[src/rtl/fetch_seq.sv]
// Instruction-fetch sequencer: owns the PC and keeps one fetch outstanding to imem, then holds the word until decode takes it.
// Latency: if_valid follows rvalid by one cycle. Backpressure: while decode stalls, the held word waits and no new request is issued.
module fetch_seq #(
    parameter logic [31:0] RESET_PC = 32'h0040_0000
) (
    input  logic        clk,
    input  logic        rst,
    output logic        imem_req,
    output logic [31:0] imem_addr,
    input  logic        imem_gnt,
    input  logic        imem_rvalid,
    input  logic [31:0] imem_rdata,
    input  logic        redirect,
    input  logic [31:0] redirect_pc,
    output logic        if_valid,
    output logic [31:0] if_pc,
    output logic [31:0] if_instr,
    input  logic        if_ready
);

    typedef enum logic [1:0] {S_IDLE, S_REQ, S_WAIT, S_HOLD} state_t;

    state_t      r_state, w_state_nxt;
    logic [31:0] r_pc, w_pc_nxt;
    logic        r_kill, w_kill_nxt;
    logic        r_pend, w_pend_nxt;
    logic [31:0] r_pend_pc, w_pend_pc_nxt;
    logic        r_imem_req, w_imem_req_nxt;
    logic        r_if_valid, w_if_valid_nxt;
    logic [31:0] r_if_pc, w_if_pc_nxt;
    logic [31:0] r_if_instr, w_if_instr_nxt;
    logic [31:0] w_tgt;

    assign w_tgt     = redirect_pc & ~32'd3;
    assign imem_req  = r_imem_req;
    assign imem_addr = r_pc;
    assign if_valid  = r_if_valid;
    assign if_pc     = r_if_pc;
    assign if_instr  = r_if_instr;

    always_comb begin
        w_state_nxt    = r_state;
        w_pc_nxt       = r_pc;
        w_kill_nxt     = r_kill;
        w_pend_nxt     = r_pend;
        w_pend_pc_nxt  = r_pend_pc;
        w_if_valid_nxt = r_if_valid;
        w_if_pc_nxt    = r_if_pc;
        w_if_instr_nxt = r_if_instr;
        case (r_state)
            S_IDLE: begin
                w_state_nxt = S_REQ;
                if (redirect) w_pc_nxt = w_tgt;
            end
            S_REQ: begin
                // The address must not move while requesting, so a redirect is parked in pend_pc.
                if (imem_gnt) begin
                    w_state_nxt = S_WAIT;
                    if (redirect) begin
                        w_kill_nxt    = 1'b1;
                        w_pend_nxt    = 1'b1;
                        w_pend_pc_nxt = w_tgt;
                    end else if (r_pend) begin
                        w_kill_nxt = 1'b1;
                    end
                end else if (redirect) begin
                    w_pend_nxt    = 1'b1;
                    w_pend_pc_nxt = w_tgt;
                end
            end
            S_WAIT: begin
                if (imem_rvalid) begin
                    if (redirect) begin
                        w_pc_nxt    = w_tgt;
                        w_kill_nxt  = 1'b0;
                        w_pend_nxt  = 1'b0;
                        w_state_nxt = S_REQ;
                    end else if (r_kill) begin
                        w_pc_nxt    = r_pend_pc;
                        w_kill_nxt  = 1'b0;
                        w_pend_nxt  = 1'b0;
                        w_state_nxt = S_REQ;
                    end else begin
                        w_if_valid_nxt = 1'b1;
                        w_if_pc_nxt    = r_pc;
                        w_if_instr_nxt = imem_rdata;
                        w_state_nxt    = S_HOLD;
                    end
                end else if (redirect) begin
                    w_kill_nxt    = 1'b1;
                    w_pend_nxt    = 1'b1;
                    w_pend_pc_nxt = w_tgt;
                end
            end
            S_HOLD: begin
                // A redirect wins over pc+4 even when decode accepts in the same cycle.
                if (redirect) begin
                    w_if_valid_nxt = 1'b0;
                    w_pc_nxt       = w_tgt;
                    w_state_nxt    = S_REQ;
                end else if (if_ready) begin
                    w_if_valid_nxt = 1'b0;
                    w_pc_nxt       = r_pc + 32'd4;
                    w_state_nxt    = S_REQ;
                end
            end
            default: w_state_nxt = S_IDLE;
        endcase
        w_imem_req_nxt = (w_state_nxt == S_REQ);
    end

    always_ff @(posedge clk) begin
        if (!rst) begin
            r_state    <= S_IDLE;
            r_pc       <= RESET_PC;
            r_kill     <= 1'b0;
            r_pend     <= 1'b0;
            r_pend_pc  <= RESET_PC;
            r_imem_req <= 1'b0;
            r_if_valid <= 1'b0;
            r_if_pc    <= 32'd0;
            r_if_instr <= 32'd0;
        end else begin
            r_state    <= w_state_nxt;
            r_pc       <= w_pc_nxt;
            r_kill     <= w_kill_nxt;
            r_pend     <= w_pend_nxt;
            r_pend_pc  <= w_pend_pc_nxt;
            r_imem_req <= w_imem_req_nxt;
            r_if_valid <= w_if_valid_nxt;
            r_if_pc    <= w_if_pc_nxt;
            r_if_instr <= w_if_instr_nxt;
        end
    end

endmodule

[config.mk]
export PLATFORM = asap7
export DESIGN_NAME = fetch_seq
export DESIGN_NICKNAME = d
export VERILOG_FILES = /design/src/rtl/fetch_seq.sv
export SDC_FILE = /design/constraint.sdc
export NUM_CORES = 1
export LEC_CHECK = 0
export ABC_AREA = 1
export BUFFER_PORTS_ARGS = -buffer_cell BUFx2_ASAP7_75t_R
export CAP_MARGIN = 20
export CORE_AREA = 2 2 18.7 18.9
export CORNER = BC
export CTS_CLUSTER_SIZE = 10
export DETAILED_ROUTE_END_ITERATION = 6
export DIE_AREA = 0 0 20.7 20.9
export PLACE_DENSITY = 0.73
export SLEW_MARGIN = 5
export SYNTH_ARGS = -nofsm -noshare
export SYNTH_HDL_FRONTEND = slang
export SYNTH_SLANG_ARGS = --single-unit
export TNS_END_PERCENT = 100
[constraint.sdc]
# times in ps, capacitances in fF
create_clock -name clk -period 430 [get_ports clk]
set_input_delay 21.5 -clock clk [delete_from_list [all_inputs] [get_ports clk]]
set_output_delay 21.5 -clock clk [all_outputs]
set_load 10 [all_outputs]
### Word-level counts from Yosys, hierarchy flattened

Cells that the tools add are included.

| storage, ports and cells | value |
|---|---|
| register bits after elaboration | 134 |

| cells by class | value |
|---|---|
| multiplexer cells | 34 |
| reductions and logical operators | 10 |
| equality and inequality tests | 15 |
| add/subtract/negate cells | 1 |
| bitwise gates (word level) | 2 |

Operators with widths:

| cell | count |
|---|---|
| two-way mux 32 bit | 8 |
| case mux 32 bit (3 select lines) | 1 |
| case mux 32 bit (2 select lines) | 1 |
| adder 32 x 3 -> 32 bit, second input constant | 1 |
| two-way mux 1 bit | 14 |
| two-way mux 2 bit | 6 |
| != test 2 bit, second input constant | 6 |
| != test 3 bit, second input constant | 4 |
| AND reduction 5 bit | 2 |
| case mux 2 bit (4 select lines) | 1 |
| AND reduction 4 bit | 2 |
| case mux 1 bit (2 select lines) | 3 |
| == test 2 x 1 -> 1 bit, second input constant | 2 |
| == test 2 bit, second input constant | 2 |
| != test 4 bit, second input constant | 1 |
| AND reduction 2 bit | 2 |
| nonzero test 2 bit | 2 |
| nonzero test 3 bit | 1 |
| zero test 2 bit | 1 |
| inverter 1 bit | 2 |

### Logic depth before layout (Yosys ltp)

Gate-level depths: netlist of run 1.

| depth | value |
|---|---|
| depth in word-level cells | 5 |
| gate-level depth with buffers | 11 |
| gate-level depth less buffers | 9 |

### Worst setup path after synthesis of run 1

OpenSTA, ideal clock, no wires.

| timing | value |
|---|---|
| path kind | register to register |
| start | reg r_state[1] |
| end | reg r_pc[18], in the netlist imem_addr[18] |
| setup slack | 217.9 ps |
| arrival | 196.7 ps |
| setup time | 15.4 ps |
| stages on the path, launching flop included | 11 |
| cell sequence | DFFHQNx1 > INVx2 > NAND2x2 > INVx2 > AO21x1 > NOR2x2 > INVx2 > BUFx6f > BUFx6f > AO21x1 > AOI21x1 |

| on the way | value |
|---|---|
| cells in the longest elaborated chain, start to end | 3 |
| elaborated cells on any way between the ends | 10 |
| classes of those cells | eq/ne (6); mux (1); reduce/logical (3) |

Ends and longest elaborated chain:

| what | RTL line | RTL |
|---|---|---|
| from (decl) | 23 | `state_t r_state, w_state_nxt;` |
| from (signal assigned) | 124 | `r_state <= w_state_nxt;` |
| == test 2 bit or zero test 2 bit (tied branches) | 50 | `case (r_state)` |
| != test 3 bit (no source line), or another cell as far along | -- |  |
| AND reduction 5 bit (no source line) | -- |  |
| to (signal assigned) | 125 | `r_pc <= w_pc_nxt;` |
| to (decl) | 24 | `logic [31:0] r_pc, w_pc_nxt;` |

Parallel ways exist; a longest one is shown, timed or not.
A chain may end at the register's enable or synchronous reset.

### Final worst setup path of run 1

| timing | value |
|---|---|
| start | reg r_state[0] |
| end | reg r_pc[17], in the netlist imem_addr[17] |

Same word-level chain as after synthesis.

==> results of run 1 <==
## final cells by class
| type | count | area share |
|---|---|---|
| multi-input cells | 586 | 0.426 |
| flip-flops and latches | 134 | 0.285 |
| repair buffers | 319 | 0.171 |
| inverters | 157 | 0.0506 |
| clock buffers | 28 | 0.0382 |
| well taps | 124 | 0.0264 |
| clock inverters | 4 | 0.00213 |
## power by group
group | internal, mW | switching [mW]
sequential | 0.523 | 0.0310
combinational | 0.148 | 0.211
clock | 0.335 | 0.198
## worst max-delay path, stage by stage (launching register included)
cell      delay (ps)
DFFHQNx1          57
NAND2x2           24
INVx2             39
AO21x1            33
NOR2x2            16
INVx2             62
AO21x1            42
AOI21x1           10
## through the flow
| step | instances | worst slack (ps) | total power [mW] | area, µm² | hold slack [ps] |
|---|---|---|---|---|---|
| 2_1_floorplan | 939 | 218 | 0.846 | 110 | 27.1 |
| 3_5_place_dp | 1175 | 116 | 0.899 | 121 | 38.7 |
| 6_report | 1352 | 106 | 1.45 | 137 | 1.56 |
| 4_1_cts | 1345 | 114 | 1.45 | 137 | 0.00287 |
| 3_3_place_gp | 1175 | 120 | 0.896 | 121 | 38.6 |
| 5_1_grt | 1352 | 96.6 | 1.48 | 137 | 0.0656 |
## logic make-up after synthesis
logic type,share of synthesized area
DFF,0.357
AOI/OAI and AO/OA,0.368
xor gates and xnor gates,0.00293
buffers and inverters,0.110
and+or+nand+nor,0.162
## sequential cells by signal, indices dropped and copies added, names as in the netlist
register	flops
if_instr	32
imem_addr	32
if_valid	1
imem_req	1
r_kill	1
r_state	2
r_pend_pc	32
if_pc	32
r_pend	1
## worst max path at each step
stage | startpoint | to | slack, ps
2_1_floorplan | r_state[1] | imem_addr[18] | 218
3_3_place_gp | r_state[0] | imem_addr[11] | 120
3_5_place_dp | r_state[0] | imem_addr[17] | 116
4_1_cts | r_state[0] | imem_addr[15] | 114
5_1_grt | r_state[0] | imem_addr[16] | 97
6_report | r_state[0] | imem_addr[17] | 106
## cells in the final DEF, fill, tap and decap left out, types with 6 or more instances in the layout
cell type	count
INVx1	152
BUFx3	7
OAI21x1	38
BUFx2	312
AO22x1	29
NOR2x1	90
BUFx10	16
DFFHQNx1	134
AO21x1	81
AND3x1	13
AND2x2	34
NAND2x1	52
OA21x2	195
OA211x2	6
AOI21x1	32
## layer usage
layer / wire [µm] / GRT usage / vias up
M7: 0 / 0 / -
M6: 0 / 0 / 0
M5: 130 / 0.0263 / 0
M4: 230 / 0.0224 / 124
M3: 1430 / 0.167 / 481
M2: 1110 / 0.170 / 4833
M1: - / - / 3605
==> results.json, run 1 <==
{
  "status": "finished clean",
  "max-clock-path-buffers": 2,
  "yosysSeqAreaShare": 0.357,
  "crit_type": "reg2reg",
  "hold_buffers": 138,
  "utilization": 0.492,
  "hold_path_class": "in2reg",
  "irDropWorstVdd_mv": 5.18,
  "min_period_ps": 324,
  "vias_per_cell": 6.69,
  "finalHoldViolCount": 0,
  "multi_input_area_um2": 58.5,
  "critPathRequiredTime_ps": 482,
  "nNetsFinal": 1285,
  "grt_max_degree": 104,
  "io_buffers": 165,
  "netlist.area_leader.share": 0.357,
  "wirelength_um": 2900,
  "post-dp-hpwl_um": 1900,
  "antennaDiodeCount": 0,
  "n_fill_cell": 1429,
  "power_density_mw_per_mm2": 10500,
  "ant_nets": 0,
  "finalSetupViolations": 0,
  "core_area_um2": 278,
  "yosys.area.top_type": "DFFHQNx1",
  "syn_area_per_cell_um2": 0.117,
  "finalWeightedCongestion": 0.543,
  "die_w_um": 20.7,
  "synth_ff_type": "DFFHQNx1",
  "fin_setup_tns_ps": 0,
  "r2r-start": "r_state[0]",
  "clock.fmax_ghz": 3.09,
  "dr.pass1.iters": 4,
  "timing.final.crit_share": 0.753,
  "drc": 0,
  "clock-sinks": 134,
  "area_growth_pct": 25.2,
  "clock_latency_ps": 63,
  "cts_setup_buffers": 0,
  "crit_fanout": 56,
  "synth.most_common_cell": "OA21x2",
  "maxSlewViolCount": 0,
  "path_clk_slew_ps": 12,
  "vias": 9043,
  "tightest_slew_ps": 208,
  "hp-start": "redirect_pc[25]",
  "cts_root_buf": "BUFx4",
  "rsz0062_at_grt": "no",
  "cts_made_buffers": 17,
  "grt_pass1_wl_um": 4440,
  "postCtsResizedCells": 0,
  "ios": 168,
  "drv_cap": 0,
  "synth_cell_type_count": 25,
  "clock-skew-final_ps": 4.12,
  "start_util": 0.393,
  "drtIter0Drc": 98,
  "hold_depth": 5,
  "crit_path_end_kind": "flop",
  "overflow": 0,
  "syn_area_um2": 110,
  "ys_ff_latch": 134,
  "synthesis.nets": 1009,
  "cp-start-kind": "flop",
  "syn_inst": 939,
  "ys_async_sr_fraction": 0,
  "regArea_um2": 39.1,
  "min_to": "imem_addr[25]",
  "slew_headroom": 0.351,
  "die-area_um2": 433,
  "tritoncts": "done",
  "die_h_um": 20.9,
  "critPathArrivalTime_ps": 375,
  "htree_levels": 4,
  "p_leak_nw": 87.7,
  "r2r_slack_ps": 106,
  "routedWlPerCell_um": 2.14,
  "synth_common_cells": "OA21x2, INVx1, DFFHQNx1, NOR2x1, AO21x1",
  "grt_usage": 0.0797,
  "grt_pass1_vias": 8487,
  "rows": 62,
  "synth_area_leaders": "DFFHQNx1, OA21x2, NOR2x1",
  "drive_above_1_share": 0.489,
  "synth_warnings": 1,
  "rr_endpoint": "imem_addr[17]",
  "rr_worst_depth": 7
}
No activity file was read; power rests on OpenSTA's default activity.
==> run 2: changes to the inputs <==
==> constraint.sdc (replaced) <==
# times in ps, capacitances in fF
create_clock -name clk -period 320 [get_ports clk]
set_input_delay 16 -clock clk [delete_from_list [all_inputs] [get_ports clk]]
set_output_delay 16 -clock clk [all_outputs]
set_load 10 [all_outputs]
==> results.json, run 2 (same netlist as run 1, synthesis figures left out) <==
{
  "vias": 9058,
  "finalWeightedCongestion": 0.549,
  "antennaDiodeCount": 0,
  "drive_above_1_share": 0.498,
  "cts_setup_buffers": 0,
  "status": "finished clean",
  "core_area_um2": 278,
  "slew_headroom": 0.406,
  "drtIter0Drc": 145,
  "maxSlewViolCount": 0,
  "finalSetupViolations": 0,
  "power_density_mw_per_mm2": 15000,
  "start_util": 0.393,
  "die_h_um": 20.9,
  "drc": 0,
  "die_w_um": 20.7,
  "grt_max_degree": 104,
  "clock.fmax_ghz": 3.94,
  "clock_latency_ps": 64,
  "timing.final.crit_share": 0.793,
  "vias_per_cell": 6.59,
  "clock-skew-final_ps": 5.30,
  "max-clock-path-buffers": 2,
  "io_buffers": 165,
  "critPathArrivalTime_ps": 306,
  "min_period_ps": 254,
  "wl_m3_um": 1360,
  "rsz0062_at_grt": "no",
  "crit_type": "reg2reg",
  "drv_cap": 0,
  "grt_pass1_wl_um": 4410,
  "nNetsFinal": 1308,
  "utilization": 0.504,
  "wirelength_um": 2830,
  "tritoncts": "done",
  "overflow": 0,
  "grt_usage": 0.0785,
  "clock-sinks": 134,
  "crit_fanout": 25,
  "cp-start-kind": "flop",
  "route.m4.wl_um": 233,
  "path_clk_slew_ps": 16,
  "finalHoldViolCount": 0,
  "die-area_um2": 433,
  "p_leak_nw": 90.9,
  "hold_path_class": "in2reg",
  "critPathRequiredTime_ps": 372,
  "tightest_slew_ps": 190,
  "post-dp-hpwl_um": 1890,
  "dr.pass1.iters": 4,
  "layout_commonest_cell": "BUFx2",
  "grt_pass1_vias": 8684,
  "cts_made_buffers": 17,
  "rows": 62,
  "cts_root_buf": "BUFx4",
  "routedWlPerCell_um": 2.06,
  "crit_path_end_kind": "flop",
  "irDropWorstVdd_mv": 7.89,
  "ios": 168,
  "ant_nets": 0,
  "final_cell_mix": "BUFx2, OA21x2, INVx1",
  "htree_levels": 4,
  "area_growth_pct": 28.2,
  "wl_m2_um": 1110,
  "fin_setup_tns_ps": 0
}
-- run 2: cell count changes in the layout (fill, tap and decap cells not counted), sizes merged --
| cell | delta |
|---|---|
| BUF | +20 |
| INV | +3 |
-- run 2: timing repair --
action                                 CTS  global route
hold buffers                           162             1
resized for setup                        0             0
endpoints found under the hold margin   97             1
-- run 2: through the flow --
step / std cells / cell area, µm² / power (mW) / setup slack (ps) / hold slack, ps
3_3_place_gp: 1180 / 122 / 1.21 / 75.5 / 33.1
4_1_cts: 1374 / 140 / 2.11 / 73.0 / 0.718
3_5_place_dp: 1180 / 122 / 1.21 / 72.9 / 33.1
6_report: 1375 / 140 / 2.10 / 66.3 / 1.66
2_1_floorplan: 939 / 110 / 1.14 / 108 / 21.6
5_1_grt: 1375 / 140 / 2.14 / 60.7 / 0.0932
-- run 2: worst max-delay path, cell delays in order, from the launching register on --
cell and delay, ps:
DFFHQNx1 58, NAND2x2 24, NOR2x1 15, INVx1 15, NAND2x1 12, NOR2x2 14
INVx2 28, BUFx6f 29, AO21x1 24, AOI21x1 10
-- run 2: area by class of cell --
class | instances | area [µm²]
timing repair buffer | 342 | 25.5
clock inverter | 7 | 0.700
tap | 124 | 3.62
inverter | 157 | 6.94
fill | 1461 | 138
clock buffer | 25 | 6.14
sequential | 134 | 39.1
multi-input combinational | 586 | 58.5
-- run 2: worst paths after layout --
check        slack [ps]       start             to  cells after the start
min reg2reg          46    if_valid       if_valid                      2
max                  66  r_state[0]  imem_addr[26]                      9
min                   2    redirect       imem_req                      4
max reg2reg          66  r_state[0]  imem_addr[26]                      9
-- run 2: where the power goes --
| part | switching, mW | total [mW] | internal (mW) |
|---|---|---|---|
| clock network | 0.299 | 0.867 | 0.568 |
| registers | 0.0414 | 0.743 | 0.702 |
| logic | 0.285 | 0.489 | 0.204 |
-- run 2: per-layer routing --
| metal | vias to the layer above | part of all wire | GRT usage |
|---|---|---|---|
| M1 | 3651 | - | - |
| M2 | 4803 | 0.39 | 0.172 |
| M3 | 485 | 0.48 | 0.160 |
| M4 | 119 | 0.082 | 0.0242 |
| M5 | 0 | 0.045 | 0.0255 |
| M6 | 0 | 0 | 0 |
| M7 | - | 0 | 0 |
